This run uses the IHP SG13G2 PDK with a modified .lib file. The gates' delay, capacitance and power values were changed, so the results differ from those of the original IHP SG13G2. The other PDK files (.lef, .gds, wire RC) are unchanged.

[config.mk]
export PLATFORM = ihp-sg13g2
export DESIGN_NAME = pipe_stage_reg_flat
export DESIGN_NICKNAME = d
export VERILOG_FILES = /design/src/rtl/pipe_stage_reg_if.sv /design/src/rtl/pipe_stage_reg.sv /design/src/flat_wrapper.sv
export SDC_FILE = /design/constraint.sdc
export NUM_CORES = 1
export LEC_CHECK = 0
export BUFFER_PORTS_ARGS = -buffer_cell sg13g2_buf_2
export CORE_UTILIZATION = 48
export CTS_CLUSTER_DIAMETER = 150
export DETAILED_ROUTE_END_ITERATION = 12
export GPL_ROUTABILITY_DRIVEN = 1
export GPL_TIMING_DRIVEN = 0
export LIB_FILES = /design/modified/sg13g2_stdcell_typ_1p20V_25C.lib
export PLACE_DENSITY_LB_ADDON = 0.08
export SLEW_MARGIN = 25
export SYNTH_ARGS = -nofsm -noshare
export SYNTH_HDL_FRONTEND = slang
export SYNTH_SLANG_ARGS = --single-unit
[constraint.sdc]
create_clock -name clk -period 0.8 [get_ports clk]
set_input_delay 0.16 -clock clk [delete_from_list [all_inputs] [get_ports clk]]
set_output_delay 0.16 -clock clk [all_outputs]
set_load 0.02 [all_outputs]
[src/rtl/pipe_stage_reg_if.sv]
// Handshake/payload bundle between a pipeline stage and its inter-stage register.
// The master side (the stage and hazard unit) drives the controls and payload. The slave side is the register.
interface pipe_stage_reg_if #(
   parameter int DATA_W = 96,
   parameter int CTRL_W = 12,
   parameter int TNEW_W = 4,
   parameter int EXC_W  = 5
);
   logic              en;
   logic              flush;
   logic              bubble;
   logic [DATA_W-1:0] data_in;
   logic [CTRL_W-1:0] ctrl_in;
   logic              reg_we_in;
   logic [4:0]        a1_in, a2_in, a3_in;
   logic [TNEW_W-1:0] tnew_in;
   logic [TNEW_W-1:0] tusem_in;
   logic [EXC_W-1:0]  exc_in;
   logic              new_exc;
   logic [EXC_W-1:0]  new_exc_code;

   logic [DATA_W-1:0] data_out;
   logic [CTRL_W-1:0] ctrl_out;
   logic              reg_we_out;
   logic [4:0]        a1_out, a2_out, a3_out;
   logic [TNEW_W-1:0] tnew_out;
   logic [TNEW_W-1:0] tusem_out;
   logic [EXC_W-1:0]  exc_out;
   logic              valid_out;
   logic              fwd_rdy;

   modport master (
      output en, flush, bubble, data_in, ctrl_in, reg_we_in, a1_in, a2_in, a3_in,
             tnew_in, tusem_in, exc_in, new_exc, new_exc_code,
      input  data_out, ctrl_out, reg_we_out, a1_out, a2_out, a3_out, tnew_out,
             tusem_out, exc_out, valid_out, fwd_rdy
   );

   modport slave (
      input  en, flush, bubble, data_in, ctrl_in, reg_we_in, a1_in, a2_in, a3_in,
             tnew_in, tusem_in, exc_in, new_exc, new_exc_code,
      output data_out, ctrl_out, reg_we_out, a1_out, a2_out, a3_out, tnew_out,
             tusem_out, exc_out, valid_out, fwd_rdy
   );
endinterface

[src/rtl/pipe_stage_reg.sv]
// Inter-stage pipeline register (E/M, M/W). It holds on stall, loads a NOP on flush or bubble,
// counts Tnew down, merges this stage's exception, and flags when a result can be forwarded.
module pipe_stage_reg #(
   parameter int              DATA_W    = 96,
   parameter int              CTRL_W    = 12,
   parameter int              TNEW_W    = 4,
   parameter int              EXC_W     = 5,
   parameter bit              KILL_EXC  = 1'b1,
   parameter logic [CTRL_W-1:0] CTRL_KILL = '0
) (
   input logic             clk,
   input logic             reset,
   pipe_stage_reg_if.slave bus
);
   localparam logic [EXC_W-1:0] EXC_NONE = '0;

   logic [DATA_W-1:0] r_data;
   logic [CTRL_W-1:0] r_ctrl;
   logic              r_we;
   logic [4:0]        r_a1, r_a2, r_a3;
   logic [TNEW_W-1:0] r_tnew;
   logic [TNEW_W-1:0] r_tusem;
   logic [EXC_W-1:0]  r_exc;
   logic              r_valid;

   logic [EXC_W-1:0]  w_exc;
   logic              w_kill;
   logic [TNEW_W-1:0] w_tnew;

   // An exception from an older stage wins over one raised here.
   assign w_exc  = (bus.exc_in != EXC_NONE) ? bus.exc_in
                 : (bus.new_exc ? bus.new_exc_code : EXC_NONE);
   assign w_kill = KILL_EXC && (w_exc != EXC_NONE);
   assign w_tnew = (bus.tnew_in == '0) ? '0 : bus.tnew_in - TNEW_W'(1);

   always_ff @(posedge clk or negedge reset) begin
      if (!reset) begin
         r_data  <= '0;
         r_ctrl  <= CTRL_KILL;
         r_we    <= 1'b0;
         r_a1    <= '0;
         r_a2    <= '0;
         r_a3    <= '0;
         r_tnew  <= '0;
         r_tusem <= '0;
         r_exc   <= EXC_NONE;
         r_valid <= 1'b0;
      end else if (bus.flush || (bus.en && bus.bubble)) begin
         r_data  <= '0;
         r_ctrl  <= CTRL_KILL;
         r_we    <= 1'b0;
         r_a1    <= '0;
         r_a2    <= '0;
         r_a3    <= '0;
         r_tnew  <= '0;
         r_tusem <= '0;
         r_exc   <= EXC_NONE;
         r_valid <= 1'b0;
      end else if (bus.en) begin
         // A killed instruction keeps its payload so the handler still sees its PC for EPC.
         r_data  <= bus.data_in;
         r_ctrl  <= w_kill ? CTRL_KILL : bus.ctrl_in;
         r_we    <= bus.reg_we_in && !w_kill;
         r_a1    <= bus.a1_in;
         r_a2    <= bus.a2_in;
         r_a3    <= bus.a3_in;
         r_tnew  <= w_tnew;
         r_tusem <= bus.tusem_in;
         r_exc   <= w_exc;
         r_valid <= 1'b1;
      end
   end

   assign bus.data_out   = r_data;
   assign bus.ctrl_out   = r_ctrl;
   assign bus.reg_we_out = r_we;
   assign bus.a1_out     = r_a1;
   assign bus.a2_out     = r_a2;
   assign bus.a3_out     = r_a3;
   assign bus.tnew_out   = r_tnew;
   assign bus.tusem_out  = r_tusem;
   assign bus.exc_out    = r_exc;
   assign bus.valid_out  = r_valid;
   assign bus.fwd_rdy    = r_valid && r_we && (r_a3 != 5'd0) && (r_tnew == '0);
endmodule
[src/flat_wrapper.sv]
// flat-port wrapper written by rule: the top's interface ports become plain ports
module pipe_stage_reg_flat 
#(
   parameter int              DATA_W    = 96,
   parameter int              CTRL_W    = 12,
   parameter int              TNEW_W    = 4,
   parameter int              EXC_W     = 5,
   parameter bit              KILL_EXC  = 1'b1,
   parameter logic [CTRL_W-1:0] CTRL_KILL = '0
)
  (clk, reset, bus_en, bus_flush, bus_bubble, bus_data_in, bus_ctrl_in, bus_reg_we_in, bus_a1_in, bus_a2_in, bus_a3_in, bus_tnew_in, bus_tusem_in, bus_exc_in, bus_new_exc, bus_new_exc_code, bus_data_out, bus_ctrl_out, bus_reg_we_out, bus_a1_out, bus_a2_out, bus_a3_out, bus_tnew_out, bus_tusem_out, bus_exc_out, bus_valid_out, bus_fwd_rdy);
  pipe_stage_reg_if #(.DATA_W(DATA_W), .CTRL_W(CTRL_W), .TNEW_W(TNEW_W), .EXC_W(EXC_W)) bus_i ();
  input logic clk;
  input logic reset;
  input wire logic [$bits(bus_i.en)-1:0] bus_en;
  input wire logic [$bits(bus_i.flush)-1:0] bus_flush;
  input wire logic [$bits(bus_i.bubble)-1:0] bus_bubble;
  input wire logic [$bits(bus_i.data_in)-1:0] bus_data_in;
  input wire logic [$bits(bus_i.ctrl_in)-1:0] bus_ctrl_in;
  input wire logic [$bits(bus_i.reg_we_in)-1:0] bus_reg_we_in;
  input wire logic [$bits(bus_i.a1_in)-1:0] bus_a1_in;
  input wire logic [$bits(bus_i.a2_in)-1:0] bus_a2_in;
  input wire logic [$bits(bus_i.a3_in)-1:0] bus_a3_in;
  input wire logic [$bits(bus_i.tnew_in)-1:0] bus_tnew_in;
  input wire logic [$bits(bus_i.tusem_in)-1:0] bus_tusem_in;
  input wire logic [$bits(bus_i.exc_in)-1:0] bus_exc_in;
  input wire logic [$bits(bus_i.new_exc)-1:0] bus_new_exc;
  input wire logic [$bits(bus_i.new_exc_code)-1:0] bus_new_exc_code;
  output wire logic [$bits(bus_i.data_out)-1:0] bus_data_out;
  output wire logic [$bits(bus_i.ctrl_out)-1:0] bus_ctrl_out;
  output wire logic [$bits(bus_i.reg_we_out)-1:0] bus_reg_we_out;
  output wire logic [$bits(bus_i.a1_out)-1:0] bus_a1_out;
  output wire logic [$bits(bus_i.a2_out)-1:0] bus_a2_out;
  output wire logic [$bits(bus_i.a3_out)-1:0] bus_a3_out;
  output wire logic [$bits(bus_i.tnew_out)-1:0] bus_tnew_out;
  output wire logic [$bits(bus_i.tusem_out)-1:0] bus_tusem_out;
  output wire logic [$bits(bus_i.exc_out)-1:0] bus_exc_out;
  output wire logic [$bits(bus_i.valid_out)-1:0] bus_valid_out;
  output wire logic [$bits(bus_i.fwd_rdy)-1:0] bus_fwd_rdy;
  assign bus_i.en = bus_en;
  assign bus_i.flush = bus_flush;
  assign bus_i.bubble = bus_bubble;
  assign bus_i.data_in = bus_data_in;
  assign bus_i.ctrl_in = bus_ctrl_in;
  assign bus_i.reg_we_in = bus_reg_we_in;
  assign bus_i.a1_in = bus_a1_in;
  assign bus_i.a2_in = bus_a2_in;
  assign bus_i.a3_in = bus_a3_in;
  assign bus_i.tnew_in = bus_tnew_in;
  assign bus_i.tusem_in = bus_tusem_in;
  assign bus_i.exc_in = bus_exc_in;
  assign bus_i.new_exc = bus_new_exc;
  assign bus_i.new_exc_code = bus_new_exc_code;
  assign bus_data_out = bus_i.data_out;
  assign bus_ctrl_out = bus_i.ctrl_out;
  assign bus_reg_we_out = bus_i.reg_we_out;
  assign bus_a1_out = bus_i.a1_out;
  assign bus_a2_out = bus_i.a2_out;
  assign bus_a3_out = bus_i.a3_out;
  assign bus_tnew_out = bus_i.tnew_out;
  assign bus_tusem_out = bus_i.tusem_out;
  assign bus_exc_out = bus_i.exc_out;
  assign bus_valid_out = bus_i.valid_out;
  assign bus_fwd_rdy = bus_i.fwd_rdy;
  pipe_stage_reg #(.DATA_W(DATA_W), .CTRL_W(CTRL_W), .TNEW_W(TNEW_W), .EXC_W(EXC_W), .KILL_EXC(KILL_EXC), .CTRL_KILL(CTRL_KILL)) u_core (.clk(clk), .reset(reset), .bus(bus_i));
endmodule
[ihp-sg13g2_excerpts/config.mk]
# Excerpt of ihp-sg13g2/config.mk
# The design's config.mk overrides what is set with ?=.
export DONT_USE_CELLS += \
sg13g2_lgcp_1 \
sg13g2_sighold \
sg13g2_slgcp_1 \
sg13g2_dfrbp_2
export IO_PLACER_V ?= Metal2
export IO_PLACER_H ?= Metal3
export MIN_ROUTING_LAYER    ?= Metal2
export MAX_ROUTING_LAYER    ?= Metal5
[ihp-sg13g2_excerpts/tech.lef]
# Excerpt of ihp-sg13g2/lef/sg13g2_tech.lef
LAYER Metal2
  TYPE ROUTING ;
  DIRECTION VERTICAL ;
  PITCH 0.48 ;
  WIDTH 0.20 ;
END Metal2
LAYER Metal3
  TYPE ROUTING ;
  DIRECTION HORIZONTAL ;
  PITCH 0.42 ;
  WIDTH 0.20 ;
END Metal3
LAYER Metal4
  TYPE ROUTING ;
  DIRECTION VERTICAL ;
  PITCH 0.48 ;
  WIDTH 0.20 ;
END Metal4
LAYER Metal5
  TYPE ROUTING ;
  DIRECTION HORIZONTAL ;
  PITCH 0.42 ;
  WIDTH 0.20 ;
END Metal5
# Excerpt of ihp-sg13g2/lef/sg13g2_stdcell.lef
SITE CoreSite
  CLASS CORE ;
  SIZE 0.48 BY 3.78 ;
END CoreSite
[ihp-sg13g2_excerpts/setRC.tcl]
# Excerpt of ihp-sg13g2/setRC.tcl
# kohm/um and pF/um, for estimates until the routed wires are extracted.
set_layer_rc -layer Metal2 -resistance 2.53519E-03 -capacitance 1.69121E-04
set_layer_rc -layer Metal3 -resistance 1.54329E-03 -capacitance 1.82832E-04
set_layer_rc -layer Metal4 -resistance 6.31424E-04 -capacitance 1.66454E-04
set_layer_rc -layer Metal5 -resistance 6.84051E-04 -capacitance 8.57431E-05
set_wire_rc -signal -resistance 2.07259E-03 -capacitance 1.73072E-04
set_wire_rc -clock -resistance 2.48603E-03 -capacitance 1.44812E-04
[ihp-sg13g2_excerpts/modified/cells.lib]
/* modified .lib: these are not the original PDK's values */
/* An excerpt, not the whole library; the values are the modified ones that the flow read. It holds,
   for a selection of cell families, the type with the most total area after synthesis (run 1). It
   also covers part of the worst setup path after synthesis (run 1). Delay tables are given for some
   arcs of that path, cut to the rows and columns near its slews and loads. Where several tables fit
   an arc's edges, the slowest sets its delay; tables that set no delay on this path are left out.
   Further tables are examples, with their first few index points only. Everything else is left out.
   */
/* /design/modified/sg13g2_stdcell_typ_1p20V_25C.lib (modified) */
library (sg13g2_stdcell_typ_1p20V_25C) {
  delay_model : table_lookup;
  capacitive_load_unit (1,pf);
  leakage_power_unit : "1pW";
  time_unit : "1ns";
  voltage_unit : "1V";
  nom_voltage : 1.2;
  power_lut_template (POWER_7x7ds1) {
    variable_1 : input_transition_time;
    variable_2 : total_output_net_capacitance;
  }
  lu_table_template (TIMING_DELAY_7x7ds1) {
    variable_1 : input_net_transition;
    variable_2 : total_output_net_capacitance;
  }
  power_lut_template (passive_POWER_7x1ds1) {
    variable_1 : input_transition_time;
  }
  cell (sg13g2_a21o_1) {
    area : 12.7008;
    pin (X) {
      direction : "output";
      function : "((A1*A2)+B1)";
      timing () {
        related_pin : "A2";
        timing_sense : positive_unate;
        timing_type : combinational;
        when : "!B1";
        cell_rise (TIMING_DELAY_7x7ds1) {
          index_1 ("0.0186, 0.0966");
          index_2 ("0.001, 0.0234, 0.039");
          values ( \
            "0.0567429, 0.104036, 0.133453", \
            "0.0790004, 0.126578, 0.155992" \
          );
        }
      }
    }
    pin (A1) {
      direction : "input";
      capacitance : 0.0025817;
      rise_capacitance : 0.00257448;
      fall_capacitance : 0.00258893;
    }
    pin (A2) {
      direction : "input";
      capacitance : 0.00266697;
      rise_capacitance : 0.00270882;
      fall_capacitance : 0.00262512;
    }
    pin (B1) {
      direction : "input";
      capacitance : 0.00250005;
      rise_capacitance : 0.00256116;
      fall_capacitance : 0.00243894;
    }
  }
  cell (sg13g2_a21oi_1) {
    area : 9.072;
    cell_leakage_power : 156.833;
    pin (Y) {
      direction : "output";
      function : "!((A1*A2)+B1)";
    }
    pin (A1) {
      direction : "input";
      capacitance : 0.00286322;
      rise_capacitance : 0.00283662;
      fall_capacitance : 0.00288982;
    }
    pin (A2) {
      direction : "input";
      capacitance : 0.00289702;
      rise_capacitance : 0.00294103;
      fall_capacitance : 0.002853;
    }
    pin (B1) {
      direction : "input";
      capacitance : 0.00273438;
      rise_capacitance : 0.00280136;
      fall_capacitance : 0.0026674;
    }
  }
  cell (sg13g2_and4_1) {
    area : 14.5152;
    cell_leakage_power : 214.192;
    pin (X) {
      direction : "output";
      function : "(A*B*C*D)";
      timing () {
        related_pin : "C";
        timing_sense : positive_unate;
        timing_type : combinational;
        cell_rise (TIMING_DELAY_7x7ds1) {
          index_1 ("0.174, 0.3294, 0.6408");
          index_2 ("0.001, 0.0234");
          values ( \
            "0.139171, 0.20266", \
            "0.164648, 0.230506", \
            "0.202648, 0.272632" \
          );
        }
      }
    }
    pin (A) {
      direction : "input";
      capacitance : 0.00199061;
      rise_capacitance : 0.00197938;
      fall_capacitance : 0.00200184;
    }
    pin (B) {
      direction : "input";
      capacitance : 0.00209646;
      rise_capacitance : 0.00212542;
      fall_capacitance : 0.0020675;
    }
    pin (C) {
      direction : "input";
      capacitance : 0.0020926;
      rise_capacitance : 0.00212937;
      fall_capacitance : 0.00205582;
    }
    pin (D) {
      direction : "input";
      capacitance : 0.00209929;
      rise_capacitance : 0.00214399;
      fall_capacitance : 0.00205457;
    }
  }
  cell (sg13g2_buf_4) {
    area : 14.5152;
    cell_leakage_power : 823.144;
    pin (X) {
      direction : "output";
      function : "A";
    }
    pin (A) {
      direction : "input";
      capacitance : 0.00307278;
      rise_capacitance : 0.00320314;
      fall_capacitance : 0.00294244;
    }
  }
  cell (sg13g2_buf_8) {
    area : 23.5872;
    pin (X) {
      direction : "output";
      function : "A";
      timing () {
        related_pin : "A";
        timing_sense : positive_unate;
        timing_type : combinational;
        cell_rise (TIMING_DELAY_7x7ds1) {
          index_1 ("0.0186, 0.0966");
          index_2 ("0.001, 0.1872, 0.312");
          values ( \
            "0.0486072, 0.111979, 0.150143", \
            "0.0815003, 0.145895, 0.183929" \
          );
        }
      }
    }
    pin (A) {
      direction : "input";
      capacitance : 0.0071096;
      rise_capacitance : 0.00722835;
      fall_capacitance : 0.00699086;
    }
  }
  cell (sg13g2_dfrbpq_1) {
    area : 48.9888;
    cell_leakage_power : 898.508;
    pin (Q) {
      direction : "output";
      function : "IQ";
      timing () {
        related_pin : "CLK";
        timing_sense : non_unate;
        timing_type : rising_edge;
        cell_rise (TIMING_DELAY_7x7ds1) {
          index_1 ("0.0186, 0.0966, 0.174");
          index_2 ("0.001, 0.0234, 0.039");
          values ( \
            "0.123486, 0.175029, 0.209249", \
            "0.153168, 0.205165, 0.239476", \
            "0.173446, 0.225348, 0.25965" \
          );
        }
      }
    }
    pin (CLK) {
      direction : "input";
      capacitance : 0.00213265;
      rise_capacitance : 0.0022864;
      fall_capacitance : 0.00195328;
      internal_power () {
        rise_power (passive_POWER_7x1ds1) {
          index_1 ("0.0186, 0.0966");
          values ( \
            "0.00629668, 0.00607648" \
          );
        }
      }
    }
    pin (D) {
      direction : "input";
      capacitance : 0.00109311;
      rise_capacitance : 0.00108534;
      fall_capacitance : 0.00110088;
    }
    pin (RESET_B) {
      direction : "input";
      capacitance : 0.00391673;
      rise_capacitance : 0.00392437;
      fall_capacitance : 0.00391035;
    }
    ff (IQ,IQN) {
      clear : "RESET_B'";
      clocked_on : "CLK";
      next_state : "D";
    }
  }
  cell (sg13g2_inv_1) {
    area : 5.4432;
    cell_leakage_power : 148.058;
    pin (Y) {
      direction : "output";
      function : "!(A)";
      timing () {
        related_pin : "A";
        timing_sense : negative_unate;
        timing_type : combinational;
        cell_rise (TIMING_DELAY_7x7ds1) {
          index_1 ("0.0186, 0.0966, 0.174");
          index_2 ("0.001, 0.0234, 0.039");
          values ( \
            "0.0156292, 0.0645216, 0.0973841", \
            "0.0302734, 0.096808, 0.13098", \
            "0.0375891, 0.122383, 0.16054" \
          );
        }
      }
    }
    pin (A) {
      direction : "input";
      capacitance : 0.00283878;
      rise_capacitance : 0.00289001;
      fall_capacitance : 0.00278755;
    }
  }
  cell (sg13g2_mux2_1) {
    area : 18.144;
    cell_leakage_power : 285.753;
    pin (X) {
      direction : "output";
      function : "(!S*A0)+(S*A1)";
      timing () {
        related_pin : "A0";
        timing_sense : positive_unate;
        timing_type : combinational;
        cell_rise (TIMING_DELAY_7x7ds1) {
          index_1 ("0.0186, 0.0966, 0.174");
          index_2 ("0.001, 0.0234, 0.039");
          values ( \
            "0.049768, 0.0942547, 0.122218", \
            "0.0721395, 0.116836, 0.14486", \
            "0.0873632, 0.132622, 0.160736" \
          );
        }
      }
    }
    pin (A0) {
      direction : "input";
      capacitance : 0.002002;
      rise_capacitance : 0.00203257;
      fall_capacitance : 0.00197142;
    }
    pin (A1) {
      direction : "input";
      capacitance : 0.00207692;
      rise_capacitance : 0.00210737;
      fall_capacitance : 0.00204647;
    }
    pin (S) {
      direction : "input";
      capacitance : 0.00363622;
      rise_capacitance : 0.00366954;
      fall_capacitance : 0.0036029;
    }
  }
  cell (sg13g2_nand2_1) {
    area : 7.2576;
    cell_leakage_power : 194.989;
    pin (Y) {
      direction : "output";
      function : "!(A*B)";
      timing () {
        related_pin : "A";
        timing_sense : negative_unate;
        timing_type : combinational;
        cell_rise (TIMING_DELAY_7x7ds1) {
          index_1 ("0.0186, 0.0966");
          index_2 ("0.001, 0.0234, 0.039");
          values ( \
            "0.01772, 0.067751, 0.101475", \
            "0.0340904, 0.10102, 0.135947" \
          );
        }
      }
      internal_power () {
        related_pin : "B";
        rise_power (POWER_7x7ds1) {
          index_1 ("0.0186, 0.0966");
          index_2 ("0.001, 0.0234, 0.039");
          values ( \
            "0.00136189, 0.00146489, 0.00144766", \
            "0.00125538, 0.00136985, 0.00137348" \
          );
        }
      }
    }
    pin (A) {
      direction : "input";
      capacitance : 0.00294365;
      rise_capacitance : 0.00298619;
      fall_capacitance : 0.0029011;
    }
    pin (B) {
      direction : "input";
      capacitance : 0.00303768;
      rise_capacitance : 0.00315795;
      fall_capacitance : 0.0029174;
    }
  }
  cell (sg13g2_nor4_1) {
    area : 10.8864;
    cell_leakage_power : 136.674;
    pin (Y) {
      direction : "output";
      function : "!(A+B+C+D)";
    }
    pin (A) {
      direction : "input";
      capacitance : 0.00232966;
      rise_capacitance : 0.00230287;
      fall_capacitance : 0.00235645;
    }
    pin (B) {
      direction : "input";
      capacitance : 0.00234234;
      rise_capacitance : 0.00233522;
      fall_capacitance : 0.00234945;
    }
    pin (C) {
      direction : "input";
      capacitance : 0.00231842;
      rise_capacitance : 0.00232921;
      fall_capacitance : 0.00230761;
    }
    pin (D) {
      direction : "input";
      capacitance : 0.00220942;
      rise_capacitance : 0.00228108;
      fall_capacitance : 0.00213777;
    }
  }
  cell (sg13g2_nor4_2) {
    area : 21.7728;
    pin (Y) {
      direction : "output";
      function : "!(A+B+C+D)";
      timing () {
        related_pin : "A";
        timing_sense : negative_unate;
        timing_type : combinational;
        cell_rise (TIMING_DELAY_7x7ds1) {
          index_1 ("0.0186, 0.0966");
          index_2 ("0.001, 0.0468, 0.078");
          values ( \
            "0.083403, 0.289585, 0.42787", \
            "0.102495, 0.30909, 0.447871" \
          );
        }
      }
    }
    pin (A) {
      direction : "input";
      capacitance : 0.00449193;
      rise_capacitance : 0.00444003;
      fall_capacitance : 0.00454381;
    }
    pin (B) {
      direction : "input";
      capacitance : 0.00445938;
      rise_capacitance : 0.00444585;
      fall_capacitance : 0.00447291;
    }
    pin (C) {
      direction : "input";
      capacitance : 0.00442421;
      rise_capacitance : 0.00444612;
      fall_capacitance : 0.0044023;
    }
    pin (D) {
      direction : "input";
      capacitance : 0.0043165;
      rise_capacitance : 0.00446057;
      fall_capacitance : 0.00417242;
    }
  }
  cell (sg13g2_o21ai_1) {
    area : 9.072;
    cell_leakage_power : 162.099;
    pin (Y) {
      direction : "output";
      function : "!((A1+A2)*B1)";
      timing () {
        related_pin : "A1";
        timing_sense : negative_unate;
        timing_type : combinational;
        cell_rise (TIMING_DELAY_7x7ds1) {
          index_1 ("0.0186, 0.0966, 0.174");
          index_2 ("0.001, 0.0234");
          values ( \
            "0.0387681, 0.129704", \
            "0.055302, 0.148499", \
            "0.0660527, 0.164584" \
          );
        }
      }
      internal_power () {
        related_pin : "B1";
        rise_power (POWER_7x7ds1) {
          index_1 ("0.0186, 0.0966, 0.174");
          index_2 ("0.001, 0.0234, 0.039");
          values ( \
            "0.00153626, 0.00200214, 0.00199522", \
            "0.00139714, 0.00178803, 0.00182338", \
            "0.00153165, 0.00165681, 0.0017805" \
          );
        }
      }
    }
    pin (A1) {
      direction : "input";
      capacitance : 0.00276467;
      rise_capacitance : 0.00284063;
      fall_capacitance : 0.00268871;
    }
    pin (A2) {
      direction : "input";
      capacitance : 0.00273929;
      rise_capacitance : 0.00289258;
      fall_capacitance : 0.002586;
    }
    pin (B1) {
      direction : "input";
      capacitance : 0.0026319;
      rise_capacitance : 0.00270569;
      fall_capacitance : 0.0025581;
    }
  }
  cell (sg13g2_or4_1) {
    area : 14.5152;
    cell_leakage_power : 143.966;
    pin (X) {
      direction : "output";
      function : "(A+B+C+D)";
      timing () {
        related_pin : "A";
        timing_sense : positive_unate;
        timing_type : combinational;
        cell_rise (TIMING_DELAY_7x7ds1) {
          index_1 ("0.0186, 0.0966, 0.174");
          index_2 ("0.001, 0.0234");
          values ( \
            "0.0479605, 0.0974056", \
            "0.0785473, 0.127884", \
            "0.0996833, 0.149897" \
          );
        }
      }
    }
    pin (A) {
      direction : "input";
      capacitance : 0.00194089;
      rise_capacitance : 0.00195076;
      fall_capacitance : 0.00193101;
    }
    pin (B) {
      direction : "input";
      capacitance : 0.00187286;
      rise_capacitance : 0.00189919;
      fall_capacitance : 0.00184654;
    }
    pin (C) {
      direction : "input";
      capacitance : 0.00184829;
      rise_capacitance : 0.00188653;
      fall_capacitance : 0.00181007;
    }
    pin (D) {
      direction : "input";
      capacitance : 0.00178672;
      rise_capacitance : 0.00186493;
      fall_capacitance : 0.00170851;
    }
  }
  cell (sg13g2_xor2_1) {
    area : 14.5152;
    cell_leakage_power : 264.288;
    pin (X) {
      direction : "output";
      function : "(A^B)";
      timing () {
        related_pin : "A";
        timing_sense : non_unate;
        timing_type : combinational;
        cell_rise (TIMING_DELAY_7x7ds1) {
          index_1 ("0.0186, 0.0966, 0.174");
          index_2 ("0.001, 0.0234");
          values ( \
            "0.0311249, 0.101054", \
            "0.04629, 0.118597", \
            "0.0555705, 0.133364" \
          );
        }
      }
    }
    pin (A) {
      direction : "input";
      capacitance : 0.00396424;
      rise_capacitance : 0.00401142;
      fall_capacitance : 0.00391705;
    }
    pin (B) {
      direction : "input";
      capacitance : 0.00354357;
      rise_capacitance : 0.00359957;
      fall_capacitance : 0.00348757;
    }
  }
}
(results with the modified .lib)
* Use of the excerpt's cells after synthesis (run 1)
** Cells by type
- dfrbpq_1 :: count 138, total area 6760.5 um^2
- o21ai_1 :: count 133, total area 1206.6 um^2
- nand2_1 :: count 135, total area 979.8 um^2
- inv_1 :: count 119, total area 647.7 um^2
- buf_4 :: count 15, total area 217.7 um^2
- buf_8 :: count 3, total area 70.8 um^2
- a21oi_1 :: count 7, total area 63.5 um^2
- a21o_1 :: count 4, total area 50.8 um^2
- nor4_1 :: count 3, total area 32.7 um^2
- nor4_2 :: count 1, total area 21.8 um^2
- mux2_1 :: count 1, total area 18.1 um^2
- and4_1 :: count 1, total area 14.5 um^2
- or4_1 :: count 1, total area 14.5 um^2
- xor2_1 :: count 1, total area 14.5 um^2
- other types (11) :: count 51, total area 486.3 um^2
- all cells :: count 613, total area 10599.7 um^2

* Cell delays on the worst setup path before layout (run 1)
Ideal clock, no wire load.
** Launch
- Kind :: input to register
- Arrival at the input port :: 0.1600 ns
** Arcs
- nor4_2 :: arc A -> Y, transitions fall -> rise, input transition 0.0000 ns, fanout 6, output load 0.0222 pF, cell delay 0.1741 ns
- and4_1 :: arc C -> X, transitions rise -> rise, input transition 0.1823 ns, fanout 1, output load 0.0072 pF, cell delay 0.1582 ns
- buf_8 :: arc A -> X, transitions rise -> rise, input transition 0.0426 ns, fanout 4, output load 0.0108 pF, cell delay 0.0621 ns
- a21o_1 :: arc A2 -> X, transitions rise -> rise, input transition 0.0176 ns, fanout 1, output load 0.0011 pF, cell delay 0.0566 ns
** End of the path
- Data arrival time :: 0.6110 ns
- Data required time :: 0.7102 ns
- Slack :: 0.0991 ns

(results with the modified .lib)
==> results of run 1 <==
[sequential cells by signal (all words and copies together), names as in the netlist]
signal	cells
u_core.bus.valid_out	1
u_core.bus.ctrl_out	12
u_core.bus.exc_out	5
u_core.bus.data_out	96
u_core.bus.a2_out	5
u_core.bus.reg_we_out	1
u_core.bus.tnew_out	4
u_core.bus.tusem_out	4
u_core.bus.a1_out	5
u_core.bus.a3_out	5
[cell type report]
cell class / instances / share of cell area
Buffer: 37 / 0.0259
Clock buffer: 59 / 0.0917
Inverter: 119 / 0.0373
Multi-Input combinational cell: 319 / 0.159
Sequential cell: 138 / 0.389
Timing Repair Buffer: 474 / 0.297
[path summary, 6_finish.rpt]
| path | startpoint | to | slack (ns) |
|---|---|---|---|
| worst max-delay path | u_core.bus.tnew_out[1]$_DFFE_PN0P_ | bus_fwd_rdy | -0.1 |
| worst min-delay path | bus_data_in[71] | u_core.bus.data_out[71]$_DFFE_PN0P_ | 0.02 |
| worst max register to register | u_core.bus.exc_out[4]$_DFFE_PN0P_ | u_core.bus.exc_out[4]$_DFFE_PN0P_ | 0.37 |
| worst min register to register | u_core.bus.data_out[1]$_DFFE_PN0P_ | u_core.bus.data_out[1]$_DFFE_PN0P_ | 0.20 |
| max in group asynchronous | reset | u_core.bus.a1_out[3]$_DFFE_PN0P_ | 0.05 |
| min in group asynchronous | reset | u_core.bus.data_out[34]$_DFFE_PN0P_ | 0.29 |
[where the power goes]
group | switching (mW) | internal, mW
Combinational | 0.735 | 0.514
Sequential | 0.0865 | 5.50
Clock | 2.25 | 3.62
Total | 3.08 | 9.63
[cells by family (layout without fill, tap and decap cells)]
group / after synthesis / after routing / synth area share
mux: 1 / 1 / 0.00171
xor+xnor: 1 / 1 / 0.00137
flops: 138 / 138 / 0.638
simple gates: 173 / 173 / 0.131
compound gates: 144 / 144 / 0.125
buf+inv: 156 / 689 / 0.104
[worst max-delay path: stages (launching register included)]
cell             delay [ns]
sg13g2_dfrbpq_2        0.14
sg13g2_nor4_2          0.10
sg13g2_nand3_1         0.07
sg13g2_a21oi_1         0.05
sg13g2_buf_2           0.09
[layout by cell type (no fill, tap or decap), drive strengths merged, types with 2 or more instances in the layout]
| cell type | synthesis | layout |
|---|---|---|
| nand4 | 13 | 13 |
| o21ai | 133 | 133 |
| inv | 119 | 119 |
| dlygate4sd3 | 0 | 130 |
| dfrbpq | 138 | 138 |
| nand2b | 6 | 6 |
| a21o | 4 | 4 |
| nand3b | 4 | 4 |
| buf | 37 | 440 |
| nor2 | 3 | 3 |
| nor4 | 4 | 4 |
| nand3 | 2 | 2 |
| nand2 | 136 | 136 |
| a21oi | 7 | 7 |
[what timing repair did]
| item | CTS | global route |
|---|---|---|
| endpoints found under the setup margin | 13 | 71 |
| pin swaps | 2 | 0 |
| endpoints found under the hold margin | 129 | 1 |
| setup buffers | 3 | 0 |
| hold buffers | 129 | 1 |
| resized for setup | 7 | 7 |
[stage by stage]
| stage | power, mW | utilization |
|---|---|---|
| 2_1_floorplan | 5.99 | - |
| 6_report | 12.7 | 0.816 |
| 4_1_cts | 12.6 | 0.814 |
| 3_5_place_dp | 6.52 | 0.638 |
| 3_3_place_gp | 6.45 | 0.619 |
| 5_1_grt | 13.2 | 0.816 |
[routing by layer]
metal   share of wire  up-vias  routed length [um]  GRT usage
Metal1              -     3098                   -          -
Metal2           0.56     3173               20100      0.387
Metal3           0.38      305               13800      0.190
Metal4          0.061        4                2190    0.00611
Metal5        0.00047        -                  17          0
==> metrics.txt, run 1 <==
# TYPE chip_impl_metric gauge
chip_impl_metric{name="setup_ws",unit="ns"} -0.0990
chip_impl_info{name="grt_setup_unrepaired",value="true"} 1
chip_impl_metric{name="worstHoldPathCells",unit=""} 3
chip_impl_metric{name="fanout_violations",unit=""} 1
chip_impl_info{name="synth.top_cells.by_count",value="sg13g2_dfrbpq_1, sg13g2_nand2_1, sg13g2_o21ai_1, sg13g2_inv_1, sg13g2_buf_4"} 1
chip_impl_info{name="post_synth_main_area_contributors",value="sg13g2_dfrbpq_1, sg13g2_o21ai_1, sg13g2_nand2_1"} 1
chip_impl_metric{name="dp_cells",unit=""} 954
chip_impl_metric{name="floorplan.initialDensity",unit=""} 0.498
chip_impl_info{name="crit_type",value="register to output pin"} 1
chip_impl_metric{name="cts.sinks",unit=""} 138
chip_impl_metric{name="syn-cell-area",unit="um2"} 10600
chip_impl_metric{name="yosys.cell_types.count",unit=""} 25
chip_impl_info{name="tritoncts",value="built"} 1
chip_impl_metric{name="powerDensity",unit="nW/um2"} 731
chip_impl_info{name="end_kind",value="output pin"} 1
chip_impl_metric{name="worst_ir_drop_vdd",unit="mV"} 11.1
chip_impl_metric{name="num_io_pins",unit=""} 287
chip_impl_metric{name="crit_arrival",unit="ns"} 0.74
chip_impl_metric{name="dp_slack",unit="ns"} -0.318
chip_impl_metric{name="synth_nets",unit=""} 761
chip_impl_metric{name="antennaDiodeCount",unit=""} 0
chip_impl_metric{name="finalHoldViolCount",unit=""} 0
chip_impl_info{name="synth.most_common_cell",value="sg13g2_dfrbpq_1"} 1
chip_impl_metric{name="grt_use_total",unit=""} 0.140
chip_impl_metric{name="ff_latch_area",unit="um2"} 6770
chip_impl_metric{name="max_clock_freq",unit="MHz"} 1110
chip_impl_metric{name="filler_cell_count",unit=""} 731
chip_impl_metric{name="multiInputGateArea",unit="um2"} 2760
chip_impl_metric{name="core_region_area",unit="um2"} 21300
chip_impl_metric{name="finalCriticalPeriod",unit="ns"} 0.899
chip_impl_info{name="clock_tree.root_cell",value="sg13g2_buf_8"} 1
chip_impl_info{name="synth_top_cell_by_area",value="sg13g2_dfrbpq_1"} 1
chip_impl_info{name="status",value="finished, violations left"} 1
chip_impl_metric{name="wirelength",unit="um"} 36100
chip_impl_metric{name="wire_length_of_the_first_global_routing_pass",unit="um"} 52000
chip_impl_metric{name="clock_pin_transition_on_the_worst_setup_and_hold_timing_paths",unit="ns"} 0.02
chip_impl_metric{name="routed_wire_length_per_instance",unit="um"} 31.5
chip_impl_metric{name="synth.ff_latch_count",unit=""} 138
chip_impl_metric{name="rows",unit=""} 38
chip_impl_metric{name="placement.io_buffers",unit=""} 285
chip_impl_metric{name="post-route-period-util",unit=""} 1.12
chip_impl_metric{name="insertion_delay",unit="ns"} 0.29
chip_impl_metric{name="timing.max_slew.rel_slack",unit=""} 0.898
chip_impl_metric{name="remaining_global_route_overflow",unit=""} 0
chip_impl_metric{name="post_route_non_filler_standard_cell_count",unit=""} 1146
chip_impl_metric{name="drt_first_iter_violations",unit=""} 633
chip_impl_info{name="violations_in_the_final_reports",value="max-fanout violations, negative setup slack"} 1
chip_impl_metric{name="drtAntennaViolNets",unit=""} 0
chip_impl_info{name="setup.worst_path.start_class",value="register"} 1
chip_impl_metric{name="remaining_drc_errors",unit=""} 0
chip_impl_metric{name="static-leakage-power",unit="nW"} 846
chip_impl_metric{name="post-route-cell-area",unit="um2"} 17400
chip_impl_metric{name="finalMaxSlewViolations",unit=""} 0
chip_impl_metric{name="postSynthAreaPerCell",unit="um2"} 17.3
chip_impl_metric{name="dp_area",unit="um2"} 13600
chip_impl_metric{name="worstMarginPinSlew",unit="ns"} 0.257
chip_impl_metric{name="pin_count_of_the_biggest_net_entering_global_routing",unit=""} 17
chip_impl_metric{name="clock_skew",unit="ns"} 0
chip_impl_metric{name="yosysWarnings",unit=""} 1
chip_impl_metric{name="final_nets",unit=""} 1286
chip_impl_metric{name="cts.path.max_buffers",unit=""} 3
chip_impl_metric{name="postSynthCellCount",unit=""} 613
chip_impl_metric{name="tritoncts_buffers",unit=""} 49
chip_impl_metric{name="critPathMaxFanout",unit=""} 2
chip_impl_metric{name="r2r_cells",unit=""} 3
chip_impl_metric{name="vias",unit=""} 6580
chip_impl_metric{name="setup-violations-final",unit=""} 1
chip_impl_metric{name="dp.final_hpwl",unit="um"} 22400
chip_impl_metric{name="die_width",unit="um"} 184
chip_impl_metric{name="layout-drive-gt1-share",unit=""} 0.340
chip_impl_metric{name="synth_top_cell_area_share",unit=""} 0.638
chip_impl_metric{name="area_delta_synth_final",unit="%"} 64.0
chip_impl_metric{name="first_global_vias",unit=""} 6538
chip_impl_metric{name="maxCapViolCount",unit=""} 0
chip_impl_metric{name="die_h",unit="um"} 184
chip_impl_metric{name="gp_congestion",unit=""} 0.587
chip_impl_metric{name="fin_setup_tns",unit="ns"} -0.0990
chip_impl_metric{name="synth_sequential_area_ratio",unit=""} 0.638
chip_impl_metric{name="antenna_found_initial",unit=""} 0
chip_impl_metric{name="fin_worst_hold_slack",unit="ns"} 0.0183
chip_impl_metric{name="router_iterations_before_antenna_repair",unit=""} 4
chip_impl_metric{name="cts-htree-levels",unit=""} 5
chip_impl_metric{name="nWellTaps",unit=""} 0
chip_impl_metric{name="critPathRequiredTime",unit="ns"} 0.64
chip_impl_info{name="holdCritPathClass",value="input port to register"} 1
chip_impl_metric{name="die_area",unit="um2"} 33700
chip_impl_metric{name="drt-vias-per-instance",unit=""} 5.74
chip_impl_info{name="dominantRegCellSynth",value="sg13g2_dfrbpq_1"} 1
(Power assumes the default switching activity.)
==> run 2: changes to the inputs <==
--- a/config.mk
+++ b/config.mk
@@ -6,13 +6,14 @@
 export NUM_CORES = 1
 export LEC_CHECK = 0
 export BUFFER_PORTS_ARGS = -buffer_cell sg13g2_buf_2
+export CORE_ASPECT_RATIO = 0.9
 export CORE_UTILIZATION = 48
 export CTS_CLUSTER_DIAMETER = 150
 export DETAILED_ROUTE_END_ITERATION = 12
 export GPL_ROUTABILITY_DRIVEN = 1
 export GPL_TIMING_DRIVEN = 0
 export LIB_FILES = /design/modified/sg13g2_stdcell_typ_1p20V_25C.lib
-export PLACE_DENSITY_LB_ADDON = 0.08
+export PLACE_DENSITY = 0.82
 export SLEW_MARGIN = 25
 export SYNTH_ARGS = -nofsm -noshare
 export SYNTH_HDL_FRONTEND = slang
(results with the modified .lib)
==> run 2 against run 1 <==
The flow still finishes with violations (max-fanout violations, negative setup slack). Via count is 2.9% lower. Sequential share of layout area increased by 0.58 points. Die area hardly changed. Non-clock buffer count down 16. Utilization fell by 0.94 points. Largest power group unchanged. Highest routed layer unchanged.
==> metrics.txt, run 2 (synthesized netlist as in run 1, its figures left out) <==
# TYPE chip_impl_metric gauge
chip_impl_metric{name="setup.reg_to_reg.worst_slack",unit="ns"} 0.40
chip_impl_metric{name="insertion_delay",unit="ns"} 0.28
chip_impl_metric{name="worstMarginPinSlew",unit="ns"} 0.229
chip_impl_metric{name="vias",unit=""} 6389
chip_impl_metric{name="dp_slack",unit="ns"} -0.337
chip_impl_metric{name="grt_use_total",unit=""} 0.135
chip_impl_info{name="setup.worst_path.start_class",value="register"} 1
chip_impl_metric{name="fin_worst_hold_slack",unit="ns"} 0.00969
chip_impl_info{name="end_kind",value="output pin"} 1
chip_impl_metric{name="floorplan.initialDensity",unit=""} 0.499
chip_impl_metric{name="gp_congestion",unit=""} 0.596
chip_impl_metric{name="dp.final_hpwl",unit="um"} 22400
chip_impl_metric{name="clock_skew",unit="ns"} 0
chip_impl_info{name="grt_setup_unrepaired",value="true"} 1
chip_impl_metric{name="drt_first_iter_violations",unit=""} 394
chip_impl_metric{name="worstHoldPathCells",unit=""} 3
chip_impl_metric{name="remaining_global_route_overflow",unit=""} 0
chip_impl_metric{name="rows",unit=""} 36
chip_impl_metric{name="maxCapViolCount",unit=""} 0
chip_impl_metric{name="fin_setup_tns",unit="ns"} -0.100
chip_impl_metric{name="max_clock_freq",unit="MHz"} 1110
chip_impl_metric{name="layout-drive-gt1-share",unit=""} 0.343
chip_impl_metric{name="largest_reg_flops",unit=""} 96
chip_impl_metric{name="post-route-period-util",unit=""} 1.13
chip_impl_info{name="tritoncts",value="built"} 1
chip_impl_metric{name="antenna_found_initial",unit=""} 0
chip_impl_info{name="status",value="finished, violations left"} 1
chip_impl_metric{name="multiInputGateArea",unit="um2"} 2760
chip_impl_metric{name="die_area",unit="um2"} 33700
chip_impl_metric{name="finalHoldViolCount",unit=""} 0
chip_impl_metric{name="area_delta_synth_final",unit="%"} 61.6
chip_impl_metric{name="placement.io_buffers",unit=""} 285
chip_impl_metric{name="design_power",unit="mW"} 12.6
chip_impl_metric{name="core_region_area",unit="um2"} 21200
chip_impl_metric{name="finalMaxSlewViolations",unit=""} 0
chip_impl_metric{name="pin_count_of_the_biggest_net_entering_global_routing",unit=""} 17
chip_impl_metric{name="wire_length_of_the_first_global_routing_pass",unit="um"} 50700
chip_impl_metric{name="die_width",unit="um"} 192
chip_impl_metric{name="critPathRequiredTime",unit="ns"} 0.64
chip_impl_metric{name="timing.max_slew.rel_slack",unit=""} 0.909
chip_impl_info{name="layout.cells.most_common_list",value="sg13g2_buf_2, sg13g2_nand2_1, sg13g2_dfrbpq_1"} 1
chip_impl_metric{name="route.metal3.wl",unit="um"} 14500
chip_impl_metric{name="finalCriticalPeriod",unit="ns"} 0.900
chip_impl_info{name="final_common_cell",value="sg13g2_buf_2"} 1
chip_impl_info{name="violations_in_the_final_reports",value="max-fanout violations, negative setup slack"} 1
chip_impl_metric{name="router_iterations_before_antenna_repair",unit=""} 5
chip_impl_metric{name="routed_wire_length_per_instance",unit="um"} 30.9
chip_impl_metric{name="first_global_vias",unit=""} 6496
chip_impl_metric{name="static-leakage-power",unit="nW"} 865
chip_impl_metric{name="die_h",unit="um"} 176
chip_impl_metric{name="crit_arrival",unit="ns"} 0.74
chip_impl_metric{name="cts.sinks",unit=""} 138
chip_impl_metric{name="detailroute.wirelength.metal4",unit="um"} 2150
chip_impl_metric{name="r2r_cells",unit=""} 3
chip_impl_info{name="crit_type",value="register to output pin"} 1
chip_impl_metric{name="nWellTaps",unit=""} 0
chip_impl_metric{name="cts.path.max_buffers",unit=""} 3
chip_impl_metric{name="drtAntennaViolNets",unit=""} 0
chip_impl_metric{name="remaining_drc_errors",unit=""} 0
chip_impl_metric{name="filler_cell_count",unit=""} 706
chip_impl_metric{name="tritoncts_buffers",unit=""} 49
chip_impl_metric{name="final_nets",unit=""} 1270
chip_impl_metric{name="powerDensity",unit="nW/um2"} 738
chip_impl_metric{name="setup_ws",unit="ns"} -0.100
chip_impl_metric{name="drt-metal2-wl",unit="um"} 18200
chip_impl_metric{name="antennaDiodeCount",unit=""} 0
chip_impl_metric{name="clock_pin_transition_on_the_worst_setup_and_hold_timing_paths",unit="ns"} 0.02
chip_impl_metric{name="wirelength",unit="um"} 34900
chip_impl_metric{name="drt-vias-per-instance",unit=""} 5.65
chip_impl_metric{name="fanout_violations",unit=""} 1
chip_impl_info{name="clock_tree.root_cell",value="sg13g2_buf_8"} 1
chip_impl_metric{name="ff_latch_area",unit="um2"} 6770
chip_impl_metric{name="cts-htree-levels",unit=""} 5
chip_impl_metric{name="worst_ir_drop_vdd",unit="mV"} 11.3
chip_impl_info{name="holdCritPathClass",value="input port to register"} 1
chip_impl_metric{name="setup-violations-final",unit=""} 1
chip_impl_metric{name="critPathMaxFanout",unit=""} 2
chip_impl_metric{name="num_io_pins",unit=""} 287
## run 2: cell types whose count changed in the layout (fill, tap and decap cells not counted)
cell                  previous run  this run
sg13g2_buf_1                    58        57
sg13g2_buf_8                    37        36
sg13g2_dfrbpq_1                134       135
sg13g2_dfrbpq_2                  4         3
sg13g2_dlygate4sd3_1           130       116
## run 2: area by class of cell
class / count / share of cell area
sequential: 138 / 0.395
multi-input combinational: 319 / 0.161
buffer: 37 / 0.0263
clock buffer: 59 / 0.0931
inverter: 119 / 0.0378
timing repair buffer: 458 / 0.286
## run 2: routing by layer
layer / share of wire / global-route usage / vias up
Metal5: 0.0010 / 0 / -
Metal4: 0.062 / 0.0145 / 8
Metal3: 0.42 / 0.200 / 297
Metal2: 0.52 / 0.341 / 3020
Metal1: - / - / 3064
## run 2: worst max-delay path, cell delays in order (launching register included)
cell	delay, ns
sg13g2_dfrbpq_2	0.14
sg13g2_nor4_2	0.10
sg13g2_nand3_1	0.08
sg13g2_a21oi_1	0.05
sg13g2_buf_2	0.09
## run 2: what timing repair did
action                                  CTS  global route
setup buffers                             2             0
gates resized for setup                   6             5
endpoints found under the setup margin   50            31
hold endpoints to repair                115             1
pin swaps                                 2             0
hold buffers                            115             1
## run 2: worst paths after layout
kind / start / to
max reg2reg: u_core.bus.exc_out[4]$_DFFE_PN0P_ / u_core.bus.exc_out[4]$_DFFE_PN0P_
min in group asynchronous: reset / u_core.bus.valid_out$_DFFE_PN0P_
max: u_core.bus.tnew_out[1]$_DFFE_PN0P_ / bus_fwd_rdy
max in group asynchronous: reset / u_core.bus.a2_out[4]$_DFFE_PN0P_
min: bus_data_in[85] / u_core.bus.data_out[85]$_DFFE_PN0P_
min reg2reg: u_core.bus.data_out[1]$_DFFE_PN0P_ / u_core.bus.data_out[1]$_DFFE_PN0P_
## run 2: report_power, final
| part | internal (mW) | total (mW) | switching, mW |
|---|---|---|---|
| Clock | 3.62 | 5.85 | 2.23 |
| Combinational | 0.490 | 1.21 | 0.723 |
| Sequential | 5.50 | 5.59 | 0.0857 |
| Total | 9.61 | 12.6 | 3.04 |
## run 2: stage by stage
| step | area (um2) | utilization | std cells |
|---|---|---|---|
| after floorplan | 10600 | - | 613 |
| after global placement | 13200 | 0.621 | 898 |
| after detailed placement | 13600 | 0.640 | 953 |
| after CTS | 17100 | 0.805 | 1129 |
| after global routing | 17100 | 0.807 | 1130 |
| final | 17100 | 0.807 | 1130 |
